### src/rtl/pc_gen.sv
// Program counter generator: BOOT/RUN/HALT sequencing, prioritised redirects and a valid/ready fetch handshake.
// Define PC_GEN_MISALIGN_EN to reject misaligned redirect targets instead of silently clearing bits [1:0].
module pc_gen #(
    parameter int                XLEN      = 32,
    parameter logic [XLEN-1:0]   RESET_VEC = '0,
    parameter int                NREDIR    = 3
) (
    input  logic                     clock,
    input  logic                     reset,
    input  logic [NREDIR-1:0]        io_redir_valid,
    input  logic [NREDIR*XLEN-1:0]   io_redir_target,
    input  logic                     io_stall_en,
    input  logic                     io_halt,
    input  logic                     io_pc_ready,
    output logic                     io_pc_valid,
    output logic [XLEN-1:0]          io_pc,
    output logic [NREDIR-1:0]        io_redir_taken,
    output logic                     io_misalign,
    output logic [XLEN-1:0]          io_misalign_addr
);

    typedef enum logic [1:0] {
        BOOT = 2'd0,
        RUN  = 2'd1,
        HALT = 2'd2
    } state_t;

    state_t            state;
    state_t            state_next;
    logic              redir_any;
    logic [XLEN-1:0]   sel_target;
    logic [XLEN-1:0]   load_target;
    logic              reject;
    logic              fire;

    // Scan from the highest channel down so the lowest asserted index wins.
    always_comb begin
        io_redir_taken = '0;
        sel_target     = '0;
        for (int i = NREDIR - 1; i >= 0; i--) begin
            if (io_redir_valid[i]) begin
                io_redir_taken    = '0;
                io_redir_taken[i] = 1'b1;
                sel_target        = io_redir_target[i*XLEN +: XLEN];
            end
        end
    end

    assign redir_any = |io_redir_valid;

`ifdef PC_GEN_MISALIGN_EN
    assign reject      = redir_any && (sel_target[1:0] != 2'b00);
    assign load_target = sel_target;
`else
    assign reject      = 1'b0;
    assign load_target = sel_target & ~XLEN'(3);
`endif

    assign fire = io_pc_valid && io_pc_ready;

    always_ff @(posedge clock) begin
        if (reset) begin
            state <= BOOT;
        end else begin
            state <= state_next;
        end
    end

    always_comb begin
        state_next = state;
        if (redir_any) begin
            state_next = reject ? HALT : RUN;
        end else begin
            case (state)
                BOOT:    state_next = RUN;
                RUN:     state_next = io_halt ? HALT : RUN;
                HALT:    state_next = HALT;
                default: state_next = BOOT;
            endcase
        end
    end

    always_comb begin
        io_pc_valid = (state == RUN) && !io_stall_en && !reset;
    end

    // A rejected redirect freezes the PC; otherwise a redirect beats the sequential advance.
    always_ff @(posedge clock) begin
        if (reset) begin
            io_pc <= RESET_VEC;
        end else if (redir_any) begin
            if (!reject) begin
                io_pc <= load_target;
            end
        end else if (fire) begin
            io_pc <= io_pc + XLEN'(4);
        end
    end

`ifdef PC_GEN_MISALIGN_EN
    always_ff @(posedge clock) begin
        if (reset) begin
            io_misalign      <= 1'b0;
            io_misalign_addr <= '0;
        end else begin
            io_misalign <= reject;
            if (reject) begin
                io_misalign_addr <= sel_target;
            end
        end
    end
`else
    assign io_misalign      = 1'b0;
    assign io_misalign_addr = '0;
`endif

endmodule

### config.mk
export PLATFORM = asap7
export DESIGN_NAME = pc_gen
export DESIGN_NICKNAME = d
export VERILOG_FILES = /design/src/rtl/pc_gen.sv
export SDC_FILE = /design/constraint.sdc
export NUM_CORES = 1
export LEC_CHECK = 0
export BUFFER_PORTS_ARGS = -buffer_cell BUFx4_ASAP7_75t_R
export CORE_MARGIN = 0.5
export CORE_UTILIZATION = 40
export CORNER = BC
export CTS_CLUSTER_SIZE = 30
export DETAILED_ROUTE_END_ITERATION = 12
export PLACE_DENSITY_LB_ADDON = 0.15
export SYNTH_ARGS = -nofsm -noshare
export SYNTH_HDL_FRONTEND = slang
export SYNTH_SLANG_ARGS = --single-unit
### constraint.sdc
# times in ps, capacitances in fF
create_clock -name clock -period 280 [get_ports clock]
set_clock_uncertainty 5 [all_clocks]
set_input_delay 0 -clock clock [delete_from_list [all_inputs] [get_ports clock]]
set_output_delay 0 -clock clock [all_outputs]
set_load 3 [all_outputs]
### asap7_excerpts/config.mk
# From asap7/config.mk (excerpt)
# The design's config.mk overrides what is set with ?=.
export DONT_USE_CELLS          = *x1p*_ASAP7* *xp*_ASAP7*
export DONT_USE_CELLS          += SDF* ICG*
export MIN_ROUTING_LAYER       ?= M2
export MIN_CLK_ROUTING_LAYER   ?= M4
export MAX_ROUTING_LAYER       ?= M7
### asap7_excerpts/tech.lef
# From asap7/lef/asap7_tech_1x_201209.lef (excerpt)
LAYER M2
  TYPE ROUTING ;
  DIRECTION HORIZONTAL ;
  WIDTH 0.018 ;
  PITCH 0.045 0.036 ;
END M2
LAYER M3
  TYPE ROUTING ;
  DIRECTION VERTICAL ;
  PITCH 0.036 ;
  WIDTH 0.018 ;
END M3
LAYER M4
  TYPE ROUTING ;
  DIRECTION HORIZONTAL ;
  PITCH 0.048 ;
  WIDTH 0.024 ;
END M4
LAYER M5
  TYPE ROUTING ;
  DIRECTION VERTICAL ;
  PITCH 0.048 ;
  WIDTH 0.024 ;
END M5
LAYER M6
  TYPE ROUTING ;
  DIRECTION HORIZONTAL ;
  PITCH 0.064 ;
  WIDTH 0.032 ;
END M6
LAYER M7
  TYPE ROUTING ;
  DIRECTION VERTICAL ;
  PITCH 0.064 ;
  WIDTH 0.032 ;
  TYPE ROUTING ;
  DIRECTION VERTICAL ;
END M7
# From asap7/lef/asap7sc7p5t_28_R_1x_220121a.lef (excerpt)
SITE asap7sc7p5t
  CLASS CORE ;
  SIZE 0.054 BY 0.270 ;
END asap7sc7p5t
### asap7_excerpts/setRC.tcl
# From asap7/setRC.tcl (excerpt)
# Resistance in kohm and capacitance in fF, per um of wire. Final timing uses extracted values instead.
set_layer_rc -layer M2 -resistance 4.62311E-02 -capacitance 1.84542E-01
set_layer_rc -layer M3 -resistance 3.63251E-02 -capacitance 1.53955E-01
set_layer_rc -layer M4 -resistance 2.03083E-02 -capacitance 1.89434E-01
set_layer_rc -layer M5 -resistance 1.93005E-02 -capacitance 1.71593E-01
set_layer_rc -layer M6 -resistance 1.18619E-02 -capacitance 1.76146E-01
set_layer_rc -layer M7 -resistance 1.25311E-02 -capacitance 1.47030E-01
set_wire_rc -signal -resistance 3.23151E-02 -capacitance 1.73323E-01
set_wire_rc -clock -resistance 5.13971E-02 -capacitance 1.44549E-01
### asap7_excerpts/cells.lib
/* Parts of the Liberty data used for synthesis and timing (excerpt, values as in the source). It
   holds, for a selection of cell families, the type with the most total area after synthesis (run
   1). It also covers part of the worst setup path after synthesis (run 1). Delay tables are given
   for some arcs of that path, cut to the rows and columns near its slews and loads. Units and
   nominal conditions, the same in each file, are given once. Other cells, attributes and tables are
   omitted. */
/* asap7/lib/NLDM/asap7sc7p5t_AO_RVT_FF_nldm_211120.lib.gz */
library (asap7sc7p5t_AO_RVT_FF_nldm_211120) {
  delay_model : table_lookup;
  capacitive_load_unit (1,ff);
  leakage_power_unit : "1pW";
  time_unit : "1ps";
  voltage_unit : "1V";
  nom_temperature : 0;
  nom_voltage : 0.77;
  operating_conditions (PVT_0P77V_0C) {
    process : 1;
    temperature : 0;
    voltage : 0.77;
  }
  cell (AO221x1_ASAP7_75t_R) {
    area : 0.1458;
    leakage_power () {
      value : 77.6341;
    }
    pin (Y) {
      direction : output;
      function : "(A1 * A2) + (B1 * B2) + (C)";
      max_capacitance : 46.08;
    }
    pin (A1) {
      direction : input;
      capacitance : 0.524398;
      rise_capacitance : 0.51688;
      fall_capacitance : 0.524398;
    }
    pin (A2) {
      direction : input;
      capacitance : 0.490212;
      rise_capacitance : 0.487368;
      fall_capacitance : 0.490212;
    }
    pin (B1) {
      direction : input;
      capacitance : 0.570435;
      rise_capacitance : 0.570421;
      fall_capacitance : 0.570435;
    }
    pin (B2) {
      direction : input;
      capacitance : 0.537586;
      rise_capacitance : 0.537586;
      fall_capacitance : 0.532511;
    }
    pin (C) {
      direction : input;
      capacitance : 0.534412;
      rise_capacitance : 0.526688;
      fall_capacitance : 0.534412;
    }
  }
}
/* asap7/lib/NLDM/asap7sc7p5t_INVBUF_RVT_FF_nldm_220122.lib.gz */
library (asap7sc7p5t_INVBUF_RVT_FF_nldm_211120) {
  lu_table_template (delay_template_7x7_x1) {
    variable_1 : input_net_transition;
    variable_2 : total_output_net_capacitance;
  }
  cell (BUFx2_ASAP7_75t_R) {
    area : 0.0729;
    leakage_power () {
      value : 86.9786;
    }
    pin (Y) {
      direction : output;
      function : "A";
      max_capacitance : 92.16;
    }
    pin (A) {
      direction : input;
      capacitance : 0.577042;
      rise_capacitance : 0.577042;
      fall_capacitance : 0.576706;
    }
  }
  cell (BUFx3_ASAP7_75t_R) {
    area : 0.08748;
    pin (Y) {
      direction : output;
      function : "A";
      max_capacitance : 92.16;
      timing () {
        related_pin : "A";
        timing_sense : positive_unate;
        timing_type : combinational;
        cell_fall (delay_template_7x7_x1) {
          index_1 ("10, 20, 40");
          index_2 ("2.88, 5.76");
          values ( \
            "15.4008, 18.1104", \
            "18.4813, 21.196", \
            "23.1935, 26.0286" \
          );
        }
      }
    }
    pin (A) {
      direction : input;
      capacitance : 0.693513;
      rise_capacitance : 0.693366;
      fall_capacitance : 0.693513;
    }
  }
}
/* asap7/lib/NLDM/asap7sc7p5t_SIMPLE_RVT_FF_nldm_211120.lib.gz */
library (asap7sc7p5t_SIMPLE_RVT_FF_nldm_250407) {
  lu_table_template (delay_template_7x7) {
    variable_1 : input_net_transition;
    variable_2 : total_output_net_capacitance;
  }
  cell (AND4x2_ASAP7_75t_R) {
    area : 0.11664;
    pin (Y) {
      direction : output;
      function : "(A * B * C * D)";
      max_capacitance : 92.16;
      timing () {
        related_pin : "B";
        timing_sense : positive_unate;
        timing_type : combinational;
        cell_rise (delay_template_7x7) {
          index_1 ("10, 20");
          index_2 ("1.44, 2.88");
          values ( \
            "26.0284, 29.3006", \
            "28.0405, 31.3066" \
          );
        }
      }
    }
    pin (A) {
      direction : input;
      capacitance : 0.656848;
      rise_capacitance : 0.655768;
      fall_capacitance : 0.656848;
    }
    pin (B) {
      direction : input;
      capacitance : 0.613642;
      rise_capacitance : 0.613642;
      fall_capacitance : 0.602716;
    }
    pin (C) {
      direction : input;
      capacitance : 0.611367;
      rise_capacitance : 0.611367;
      fall_capacitance : 0.600087;
    }
    pin (D) {
      direction : input;
      capacitance : 0.629098;
      rise_capacitance : 0.629098;
      fall_capacitance : 0.616871;
    }
  }
  cell (NAND2x1_ASAP7_75t_R) {
    area : 0.08748;
    cell_leakage_power : 73.0228;
    leakage_power () {
      value : 73.0228;
    }
    pin (Y) {
      direction : output;
      function : "(!A) + (!B)";
      max_capacitance : 46.08;
      timing () {
        related_pin : "A";
        timing_sense : negative_unate;
        timing_type : combinational;
        cell_rise (delay_template_7x7) {
          index_1 ("20, 40");
          index_2 ("0.72, 1.44, 2.88");
          values ( \
            "12.2943, 14.6909, 18.764", \
            "16.4925, 19.5726, 24.8797" \
          );
        }
      }
    }
    pin (A) {
      direction : input;
      capacitance : 1.07898;
      rise_capacitance : 1.07898;
      fall_capacitance : 1.04531;
    }
    pin (B) {
      direction : input;
      capacitance : 1.08055;
      rise_capacitance : 1.07894;
      fall_capacitance : 1.08055;
    }
  }
  cell (OR5x1_ASAP7_75t_R) {
    area : 0.11664;
    pin (Y) {
      direction : output;
      function : "(A) + (B) + (C) + (D) + (E)";
      max_capacitance : 46.08;
      timing () {
        related_pin : "C";
        timing_sense : positive_unate;
        timing_type : combinational;
        cell_fall (delay_template_7x7) {
          index_1 ("10, 20");
          index_2 ("1.44, 2.88");
          values ( \
            "33.8577, 39.0094", \
            "35.6496, 40.7989" \
          );
        }
      }
    }
    pin (A) {
      direction : input;
      capacitance : 0.56734;
      rise_capacitance : 0.56734;
      fall_capacitance : 0.565436;
    }
    pin (B) {
      direction : input;
      capacitance : 0.522478;
      rise_capacitance : 0.511084;
      fall_capacitance : 0.522478;
    }
    pin (C) {
      direction : input;
      capacitance : 0.520474;
      rise_capacitance : 0.508527;
      fall_capacitance : 0.520474;
    }
    pin (D) {
      direction : input;
      capacitance : 0.52088;
      rise_capacitance : 0.508005;
      fall_capacitance : 0.52088;
    }
    pin (E) {
      direction : input;
      capacitance : 0.561649;
      rise_capacitance : 0.547954;
      fall_capacitance : 0.561649;
    }
  }
}
/* asap7/lib/NLDM/asap7sc7p5t_SEQ_RVT_FF_nldm_220123.lib */
library (asap7sc7p5t_SEQ_RVT_FF_nldm_220123) {
  lu_table_template (delay_template_7x7) {
    variable_1 : input_net_transition;
    variable_2 : total_output_net_capacitance;
  }
  cell (DFFHQNx1_ASAP7_75t_R) {
    area : 0.2916;
    leakage_power () {
      value : 150.698;
    }
    pin (QN) {
      direction : output;
      function : "IQN";
      max_capacitance : 46.08;
      timing () {
        related_pin : "CLK";
        timing_sense : non_unate;
        timing_type : rising_edge;
        cell_fall (delay_template_7x7) {
          index_1 ("5, 10");
          index_2 ("2.88, 5.76");
          values ( \
            "41.5655, 50.4255", \
            "43.095, 51.954" \
          );
        }
      }
    }
    pin (CLK) {
      direction : input;
      capacitance : 0.52201;
      rise_capacitance : 0.517449;
      fall_capacitance : 0.52201;
    }
    pin (D) {
      direction : input;
      capacitance : 0.62135;
      rise_capacitance : 0.62135;
      fall_capacitance : 0.619256;
    }
    ff (IQN,IQNN) {
      clocked_on : "CLK";
      next_state : "!D";
    }
  }
}
* Cells and area after synthesis (run 1), for the excerpt's cell types *
cells by type
  library cell      count  area (sq um)
  DFFHQNx1          32     9.331
  BUFx2             64     4.666
  AO221x1           19     2.770
  NAND2x1           31     2.712
  OR5x1             5      0.583
  BUFx3             4      0.350
  AND4x2            1      0.117
  other types (25)  253    25.150
  all cells         409    45.679

* Slew, load and delay along the worst setup path after synthesis (run 1) *
OpenSTA, ideal clock, no wires.

launch
  path kind = register -> register
  clock arrival at the launching flip-flop = 0.0 ps

arcs
  library cell  arc      edges       slew at the input (ps)  fanout  output load (fF)  cell delay (ps)  arrival at the output (ps)
  DFFHQNx1      CLK->QN  rise->fall  0.0                     5       3.01              40.4             40.4
  OR5x1         D->Y     fall->fall  25.4                    1       0.69              34.2             74.7
  BUFx3         A->Y     fall->fall  11.3                    8       5.74              18.5             93.2
  OR4x2         D->Y     fall->fall  12.8                    5       3.29              36.8             130.0
  OR5x1         C->Y     fall->fall  17.1                    3       2.74              39.8             169.8
  NAND2x1       A->Y     fall->rise  21.9                    1       0.61              12.3             182.1
  AND4x2        B->Y     rise->rise  12.6                    1       0.62              24.7             206.8

end of the path
  data arrival time = 206.8 ps
  required time = 259.6 ps
  path slack = 52.9 ps

==> summary.md, run 1 <==
| Metric | Value |
|---|---|
| Outcome | `finished, violations left` |
| Violated checks | `negative hold slack` |
| Chip Width | `11.7 µm` |
| Core area | `112 µm²` |
| First-pass DRT Iterations | `4` |
| CTS max path bufs | `2` |
| Initial Util | `40.8%` |
| Post-Layout Inst Area | `around 62 µm²` |
| Startpoint class of the critical path | `flip-flop` |
| Slowest stage delay, CP | `around 55 ps` |
| Leak Pwr | `35.3 nW` |
| Max-slew violation count | `0` |
| Synth Cell Area | `45.7 µm²` |
| Syn Area/Cell | `0.112 µm²` |
| Largest net degree at the start of global routing | `43` |
| GPL Wtd Cong | `0.557` |
| Vias in the first global route | `4,334` |
| Port bufs | `about 130` |
| Antenna cells | `0` |
| Setup Viol. Count Final | `0` |
| Comb pwr share | `41.7%` |
| Post-synthesis cell count | `409` |
| Design internal power | `0.384 mW` |
| Sequence of cells on the critical path | `OR5x1 > OR4x1 > BUFx3 > OA31x2 > OA222x2 > AOI211x1 > BUFx2` |
| Total CTS buffers | `5` |
| Maximum capacitance violations | `0` |
| # IOs | `173` |
| WP data required | `310 ps` |
| Achievable frequency | `between 3000 and 4000 MHz` |
| CTS root buffer | `BUFx4` |
| Share of post-route cells with drive strength above 1 | `48.3%` |
| Post-CTS Setup Repair Bufs | `0` |
| Core Rows | `39` |
| Clock share of power | `21.3%` |
| CP endpoint kind | `flip-flop` |
| Slowest CP cell | `OR5x1` |
| Clk sinks | `32` |
| Hold Buf Count CTS | `35` |
| VDD IR-drop max | `between 3 and 4 mV` |
| ANT nets after route | `0` |
| Core Util, Final | `55.2%` |
| Die height | `between 10 and 15 µm` |
| Slew Limit Headroom | `63.5%` |
| Avg WL per Cell | `1.93 µm` |
| Switching Power | `between 0.15 and 0.2 mW` |
| Placed cells | `just under 600` |
| Post-synthesis sequential area ratio | `just over 20%` |
| Layout area overhead | `35.3%` |
| Final setup TNS | `0 ps` |
| Fin Hold WS | `-0.300 ps` |
| Hold/Removal Path Class | `in2reg` |
| Initial DRC count | `102` |
| Final Non-Filler Cells | `635` |
| Post-CTS Resized | `0` |
| Slew @ Worst Pin | `117 ps` |
| Nets | `660` |
| Crit Path Category | `reg2reg` |
| Minimum clock period after layout | `~260 ps` |
| Clk Latency, worst-skew pair | `slightly above 40 ps` |
| RSZ-0062 raised after global routing | `false` |
| Final hold violations | `1` |
| Post-DP HPWL | `906 µm` |
| First-pass GRT wire length | `~2000 µm` |
| Power Dens Cells | `a little over 9000 mW/mm²` |
| Tcrit/Tclk final | `between 90% and 100%` |
| Vias per inst | `6.88` |
| Pwr Total | `0.569 mW` |
| Synth cell types | `32` |
| Total global-route track usage | `11.1%` |
| Routed WL | `1220 µm` |
| Die Area | `137 µm²` |
| Post-route DRC | `0` |
| Seq cells post-synth | `32` |
| Sequential power share | `36.9%` |
| TritonCTS clock tree | `built` |
| Syn. warnings | `1` |
| Clock transition at path regs | `15 ps` |
| Vias post-DR | `4,371` |
| DP Area | `58.5 µm²` |
| Switching part of the total power | `32.5%` |
| GR Overflow Total | `0` |
| H-Tree Depth | `2` |
| Crit path DAT | `roughly 290 ps` |
| CP max FO | `8` |
## cell type report
type | instances | area [µm²]
timing repair buffer | 174 | 16.6
tie | 35 | 1.53
clock buffer | 8 | 0.773
sequential | 32 | 9.33
multi-input combinational | 256 | 29.0
inverter | 52 | 2.27
tap | 78 | 2.27
fill | 625 | 50.2
## per-stage QoR
stage / hold slack, ps / setup slack [ps]
CTS: 0.155 / 21.5
global placement: 20.1 / 36.0
floorplan: 1.11 / 52.9
finish: -0.300 / 20.3
global route: 0.390 / 13.3
detailed placement: 20.4 / 31.8
## Yosys cell counts
cell type,instances,area share [%]
AOI211x1,8,3.1
AND4x2,1,0.26
NOR2x1,7,1.3
NAND2x1,31,5.9
XNOR2x2,6,2.1
OA221x2,1,0.51
OA31x2,3,1.4
AO221x1,19,6.1
AO21x1,22,4.2
OR4x1,22,4.9
DFFHQNx1,32,20
OAI21x1,16,4.1
INVx1,52,5.0
AO211x2,1,0.51
AND3x1,8,1.5
OR3x4,2,0.57
OA22x2,1,0.32
AO32x1,2,0.51
AOI22x1,4,1.3
OA222x2,1,0.38
OA21x2,25,5.6
OR4x2,2,0.51
AND2x2,8,1.5
OR2x2,13,2.5
AOI21x1,2,0.51
BUFx2,64,10
OR3x1,14,2.7
OR5x1,5,1.3
BUFx3,4,0.77
TIELOx1,1,0.096
AOI221x1,9,4.0
OA211x2,23,5.9
## final timing paths
path | endpoint | slack [ps] | cells after the start | startpoint
worst max register to register | io_pc[20] | 20 | 7 | io_pc[2]
worst min-delay path | io_pc[10] | -0.3 | 5 | io_redir_target[10]
worst max-delay path | io_pc[20] | 20 | 7 | io_pc[2]
worst min register to register | io_pc[30] | 38 | 1 | io_pc[30]
## per-layer routing
metal,vias to the layer above,global-route usage [%],wire (µm)
M1,1695,-,-
M3,315,22.2,581
M5,0,2.87,54
M2,2267,24.9,468
M6,0,0,0
M4,94,3.85,119
M7,-,0,0
## state kept, by name (all words and copies together) (netlist names)
name and cells:
io_pc 30, state 2
## critical path: cells and delay by family (launching register included)
family	cells	cell delay, ps
and+or+nand+nor	2	103
buffers and inverters	2	44
AOI/OAI and AO/OA	3	50
DFF	1	47
## logic make-up after synthesis
family / Yosys count / share of synthesized area, %
AOI/OAI and AO/OA: 137 / 38.4
xor gates and xnor gates: 6 / 2.11
buffers and inverters: 120 / 16.0
DFF: 32 / 20.4
other: 1 / 0.0958
and+or+nand+nor: 113 / 23.0
## power by group through the flow
stage | Sequential, mW | Clock, mW | Combinational (mW)
after floorplan | 0.210 | 0 | 0.153
after global placement | 0.215 | 0 | 0.223
after detailed placement | 0.215 | 0 | 0.225
after CTS | 0.210 | 0.122 | 0.238
after global routing | 0.211 | 0.127 | 0.248
final | 0.210 | 0.121 | 0.237
## layout by cell type (no fill, tap or decap), drive strengths merged, types with 2 or more instances in the layout
cell and count:
AO221 19, BUF 182, OR5 5, XNOR2 6, AOI221 9, OA31 3
OR4 24, TIELO 35, AO21 22, AOI211 8, INV 52, AND3 8
OAI21 16, OA211 23, OA21 25, OR3 16, AO32 2, OR2 13
AOI21 2, AOI22 4, AND2 8, DFFHQN 32, NAND2 31, NOR2 7
(Power assumes the default switching activity.)
==> run 2: changes to the inputs <==
- clock period: 280 -> 310 ps (I/O delays scaled with it)
==> run 2 against run 1 <==
Net effect: the run still ends with negative hold slack unresolved; combinational power shrank 11%; setup slack gained 29 ps; clock power is 22% higher; die area unchanged; largest cell class unchanged; sequential cell count stayed put; final area increased by 0.40%; sequential share of layout area fell by 0.060 points.
==> summary.md, run 2 (synthesis gave the netlist of run 1 again) <==
| Metric | Value |
|---|---|
| RSZ-0062 raised after global routing | `false` |
| Setup Viol. Count Final | `0` |
| Initial Util | `40.8%` |
| Antenna cells | `0` |
| Post-route DRC | `0` |
| GR Overflow Total | `0` |
| Total global-route track usage | `~11%` |
| Slowest CP cell | `OR3x1` |
| Commonest non-fill, non-tap cells in the layout | `BUFx4 (136), INVx1 (52), BUFx2 (40), TIELOx1 (35), DFFHQNx1 (32)` |
| Crit Path Category | `reg2reg` |
| Violated checks | `negative hold slack` |
| M2 usage | `between 20 and 25%` |
| Commonest non-fill, non-tap cell in the layout | `BUFx4` |
| Final hold violations | `1` |
| Slew Limit Headroom | `62.8%` |
| Grt M3 use | `22.9%` |
| Final worst-path setup slack | `49.7 ps` |
| FF-to-FF path depth | `5` |
| Tcrit/Tclk final | `84.0%` |
| Slew @ Worst Pin | `119 ps` |
| TritonCTS clock tree | `built` |
| Core Rows | `39` |
| Achievable frequency | `3840 MHz` |
| Die height | `11.7 µm` |
| GPL Wtd Cong | `0.560` |
| First-pass GRT wire length | `1960 µm` |
| Share of post-route cells with drive strength above 1 | `roughly 48%` |
| Critical Path Stages | `5` |
| Place WS | `50.8 ps` |
| Pwr Total | `0.552 mW` |
| First-pass DRT Iterations | `4` |
| Outcome | `finished, violations left` |
| Initial DRC count | `107` |
| Routing usage on M4 | `4.08%` |
| Vias per inst | `6.80` |
| Minimum clock period after layout | `260 ps` |
| Largest registers | `io_pc x30, state x2` |
| CTS root buffer | `BUFx4` |
| Port bufs | `approximately 130` |
| Slowest stage delay, CP | `63 ps` |
| Largest register FFs | `30` |
| CP max FO | `13` |
| VDD IR-drop max | `approximately 3.8 mV` |
| Vias post-DR | `4,316` |
| Leak Pwr | `between 30 and 40 nW` |
| Post-DP HPWL | `901 µm` |
| Biggest register | `io_pc` |
| Power Dens Cells | `8890 mW/mm²` |
| Most crowded layer after global routing | `M2` |
| # IOs | `approximately 170` |
| Nets | `660` |
| CTS max path bufs | `2` |
| CP endpoint kind | `flip-flop` |
| ANT nets after route | `0` |
| Startpoint class of the critical path | `flip-flop` |
| Final setup TNS | `0 ps` |
| Hold/Removal Path Class | `in2reg` |
| CP delay by family, top | `simple AND/OR/NAND/NOR gates` |
| Clk sinks | `32` |
| H-Tree Depth | `2` |
| Worst Path Buf+Inv | `0` |
| Post-CTS Setup Repair Bufs | `0` |
| Worst Hold Depth | `5` |
| Die Area | `137 µm²` |
| WP data required | `between 300 and 400 ps` |
| Core Util, Final | `between 50% and 60%` |
| Routed WL | `1240 µm` |
| Avg WL per Cell | `1.95 µm` |
| Layout area overhead | `35.9%` |
| Clk Latency, worst-skew pair | `between 40 and 50 ps` |
| Fin Hold WS | `-0.277 ps` |
| Vias in the first global route | `4,296` |
| Crit path DAT | `around 280 ps` |
| Core area | `roughly 110 µm²` |
| Total CTS buffers | `5` |
| Clock transition at path regs | `17 ps` |
| Sequence of cells on the critical path | `OR5x1 > OR3x1 > OR4x1 > AO221x1 > AOI221x1` |
| Maximum capacitance violations | `0` |
| Chip Width | `around 12 µm` |
| Largest net degree at the start of global routing | `44` |
| Max-slew violation count | `0` |
run 2: changes by cell type in the layout (fill, tap and decap cells not counted):
| cell | before | now |
|---|---|---|
| BUFx12 | 0 | 2 |
| BUFx3 | 8 | 3 |
| BUFx2 | 37 | 40 |
run 2: what timing repair did:
action	CTS	global route
hold buffers	40	0
hold endpoints to repair	23	0
resized for setup	0	0
run 2: layout make-up:
type	instances	area (µm²)
Fill cell	635	50.0
Multi-Input combinational cell	256	29.0
Timing Repair Buffer	174	16.5
Sequential cell	32	9.33
Inverter	52	2.27
Tap cell	78	2.27
Tie cell	35	1.53
Clock buffer	8	1.09
run 2: worst paths after layout:
| check | startpoint | end | slack [ps] |
|---|---|---|---|
| max | io_pc[2] | io_pc[19] | 50 |
| min | io_redir_target[5] | io_pc[5] | -0.3 |
| max reg2reg | io_pc[2] | io_pc[19] | 50 |
| min reg2reg | io_pc[30] | io_pc[30] | 38 |
run 2: stage by stage:
step | hold slack (ps) | cell area [µm²] | std cells
after CTS | 0.140 | 62.1 | 635
after floorplan | 1.11 | 47.2 | 443
after global routing | 0.423 | 62.1 | 635
final | -0.277 | 62.1 | 635
after global placement | 20.0 | 58.1 | 587
after detailed placement | 20.3 | 58.1 | 587
run 2: metal layers:
metal | vias up | wire length, µm
M7 | - | 0
M6 | 0 | 0
M5 | 0 | 52
M4 | 92 | 133
M3 | 315 | 588
M2 | 2214 | 463
M1 | 1695 | -
run 2: where the power goes:
| part | internal [mW] | switching, mW |
|---|---|---|
| clock network | 0.0896 | 0.0587 |
| logic | 0.122 | 0.0903 |
| registers | 0.170 | 0.0213 |
| total | 0.382 | 0.170 |
run 2: tightest hold or removal path, cell delays in order:
cell and delay, ps:
BUFx2 10, BUFx4 17, INVx1 5, AO21x1 15
AOI221x1 11
==> run 3: changes to the inputs <==
- clock period: 310 -> 220 ps (I/O delays scaled with it)
==> run 3 against run 2 <==
Net effect: the flow now finishes without violations; global-route usage grew 0.21 points; highest routed layer unchanged; hold slack improved by 0.30 ps; clock power rose by 4%; routed wire length rose by 2.2%; die area is the same; power increased by 35%; cell count rose by 5.0%; critical path depth increased by 1; sequential power rose by 35%.
==> summary.md, run 3 (synthesis gave the netlist of run 1 again) <==
| Metric | Value |
|---|---|
| Setup Viol. Count Final | `0` |
| Post-Layout Inst Area | `64.9 µm²` |
| Slew @ Worst Pin | `between 90 and 100 ps` |
| Clk Latency, worst-skew pair | `41 ps` |
| Place WS | `-0.716 ps` |
| Max-slew violation count | `0` |
| VDD IR-drop max | `4.77 mV` |
| Total global-route track usage | `~11%` |
| Slew Limit Headroom | `between 60% and 70%` |
| Fin Hold WS | `between 0.02 and 0.025 ps` |
| # IOs | `173` |
| Vias per inst | `6.71` |
| Largest registers | `io_pc x30, state x2` |
| Outcome | `complete, no violations` |
| Minimum clock period after layout | `217 ps` |
| Initial DRC count | `106` |
| Core area | `112 µm²` |
| Die height | `11.7 µm` |
| Vias post-DR | `about 4,500` |
| Nets | `693` |
| RSZ-0062 raised after global routing | `true` |
| Achievable frequency | `4610 MHz` |
| Vias in the first global route | `4,474` |
| Share of post-route cells with drive strength above 1 | `51.4%` |
| Commonest non-fill, non-tap cell in the layout | `BUFx4` |
| First-pass DRT Iterations | `4` |
| Post-route DRC | `0` |
| Commonest non-fill, non-tap cells in the layout | `BUFx4 (136), INVx1 (52), BUFx3 (37), TIELOx1 (35), BUFx2 (35)` |
| Antenna cells | `0` |
| CTS max path bufs | `2` |
| Pwr Total | `approximately 0.74 mW` |
| CP endpoint kind | `flip-flop` |
| Hold/Removal Path Class | `in2reg` |
| Avg WL per Cell | `1.90 µm` |
| WP data required | `244 ps` |
| CP max FO | `7` |
| Final worst-path setup slack | `3.24 ps` |
| M2 wire length | `479 µm` |
| Biggest register | `io_pc` |
| Port bufs | `around 130` |
| Final setup TNS | `0 ps` |
| H-Tree Depth | `2` |
| Largest net degree at the start of global routing | `43` |
| Leak Pwr | `39.6 nW` |
| Clk sinks | `32` |
| Placed cells | `621` |
| Post-DP HPWL | `973 µm` |
| Chip Width | `about 12 µm` |
| Startpoint class of the critical path | `flip-flop` |
| Clock transition at path regs | `16 ps` |
| DP Area | `61.2 µm²` |
| M3 WL | `606 µm` |
| Crit Path Category | `reg2reg` |
| First-pass GRT wire length | `approximately 2000 µm` |
| Tcrit/Tclk final | `98.5%` |
| Maximum capacitance violations | `0` |
| ANT nets after route | `0` |
| CTS root buffer | `BUFx4` |
| GPL Wtd Cong | `0.564` |
| Largest register FFs | `30` |
| Core Util, Final | `58.0%` |
| Total CTS buffers | `5` |
| Layout area overhead | `42.2%` |
| Initial Util | `between 40% and 50%` |
| GR Overflow Total | `0` |
| Power Dens Cells | `11,400 mW/mm²` |
| Final Non-Filler Cells | `around 670` |
| Crit path DAT | `~240 ps` |
| TritonCTS clock tree | `built` |
| M4 wire length | `124 µm` |
| Routed WL | `1270 µm` |
| Final hold violations | `0` |
| Core Rows | `39` |
| Die Area | `between 100 and 150 µm²` |
==> run 3: changes by cell type in the layout (fill, tap and decap cells not counted), sizes merged <==
| cell | change |
|---|---|
| BUF | +32 |
==> run 3: path summary, 6_finish.rpt <==
check | startpoint | end | slack (ps) | cells after the start
hold / removal | io_redir_target[20] | io_pc[20] | 0.02 | 5
setup reg to reg | io_pc[4] | io_pc[22] | 3 | 6
setup / recovery | io_pc[4] | io_pc[22] | 3 | 6
hold reg to reg | io_pc[30] | io_pc[30] | 38 | 1
==> run 3: area by class of cell <==
cell class                 instances  area [µm²]
fill                             657        47.1
multi-input combinational        256        29.0
timing repair buffer             207        19.7
sequential                        32        9.33
inverter                          52        2.27
tap                               78        2.27
tie                               35        1.53
clock buffer                       7       0.744
==> run 3: routing by layer <==
metal	vias to the layer above	track usage, %	share of wire [%]
M7	-	0	0
M6	0	0	0
M5	0	2.93	4.3
M4	94	3.88	9.8
M3	309	23.4	48
M2	2315	24.8	38
M1	1760	-	-
==> run 3: worst max-delay path: stages (launching register included) <==
cell and delay [ps]:
DFFHQNx1 39, OR5x1 47, OR4x2 42, BUFx6f 19, OR3x1 22, AO21x1 17
AOI221x1 11
==> run 3: timing repair <==
action	CTS	global route
hold buffers	37	0
endpoints found under the setup margin	2	9
setup buffers	0	4
hold endpoints to repair	23	0
resized for setup	1	3
pin swaps	0	10
==> run 3: power breakdown <==
| group | internal, mW | switching (mW) | total, mW |
|---|---|---|---|
| Combinational | 0.188 | 0.144 | 0.332 |
| Sequential | 0.240 | 0.0177 | 0.257 |
| Clock | 0.0763 | 0.0781 | 0.154 |
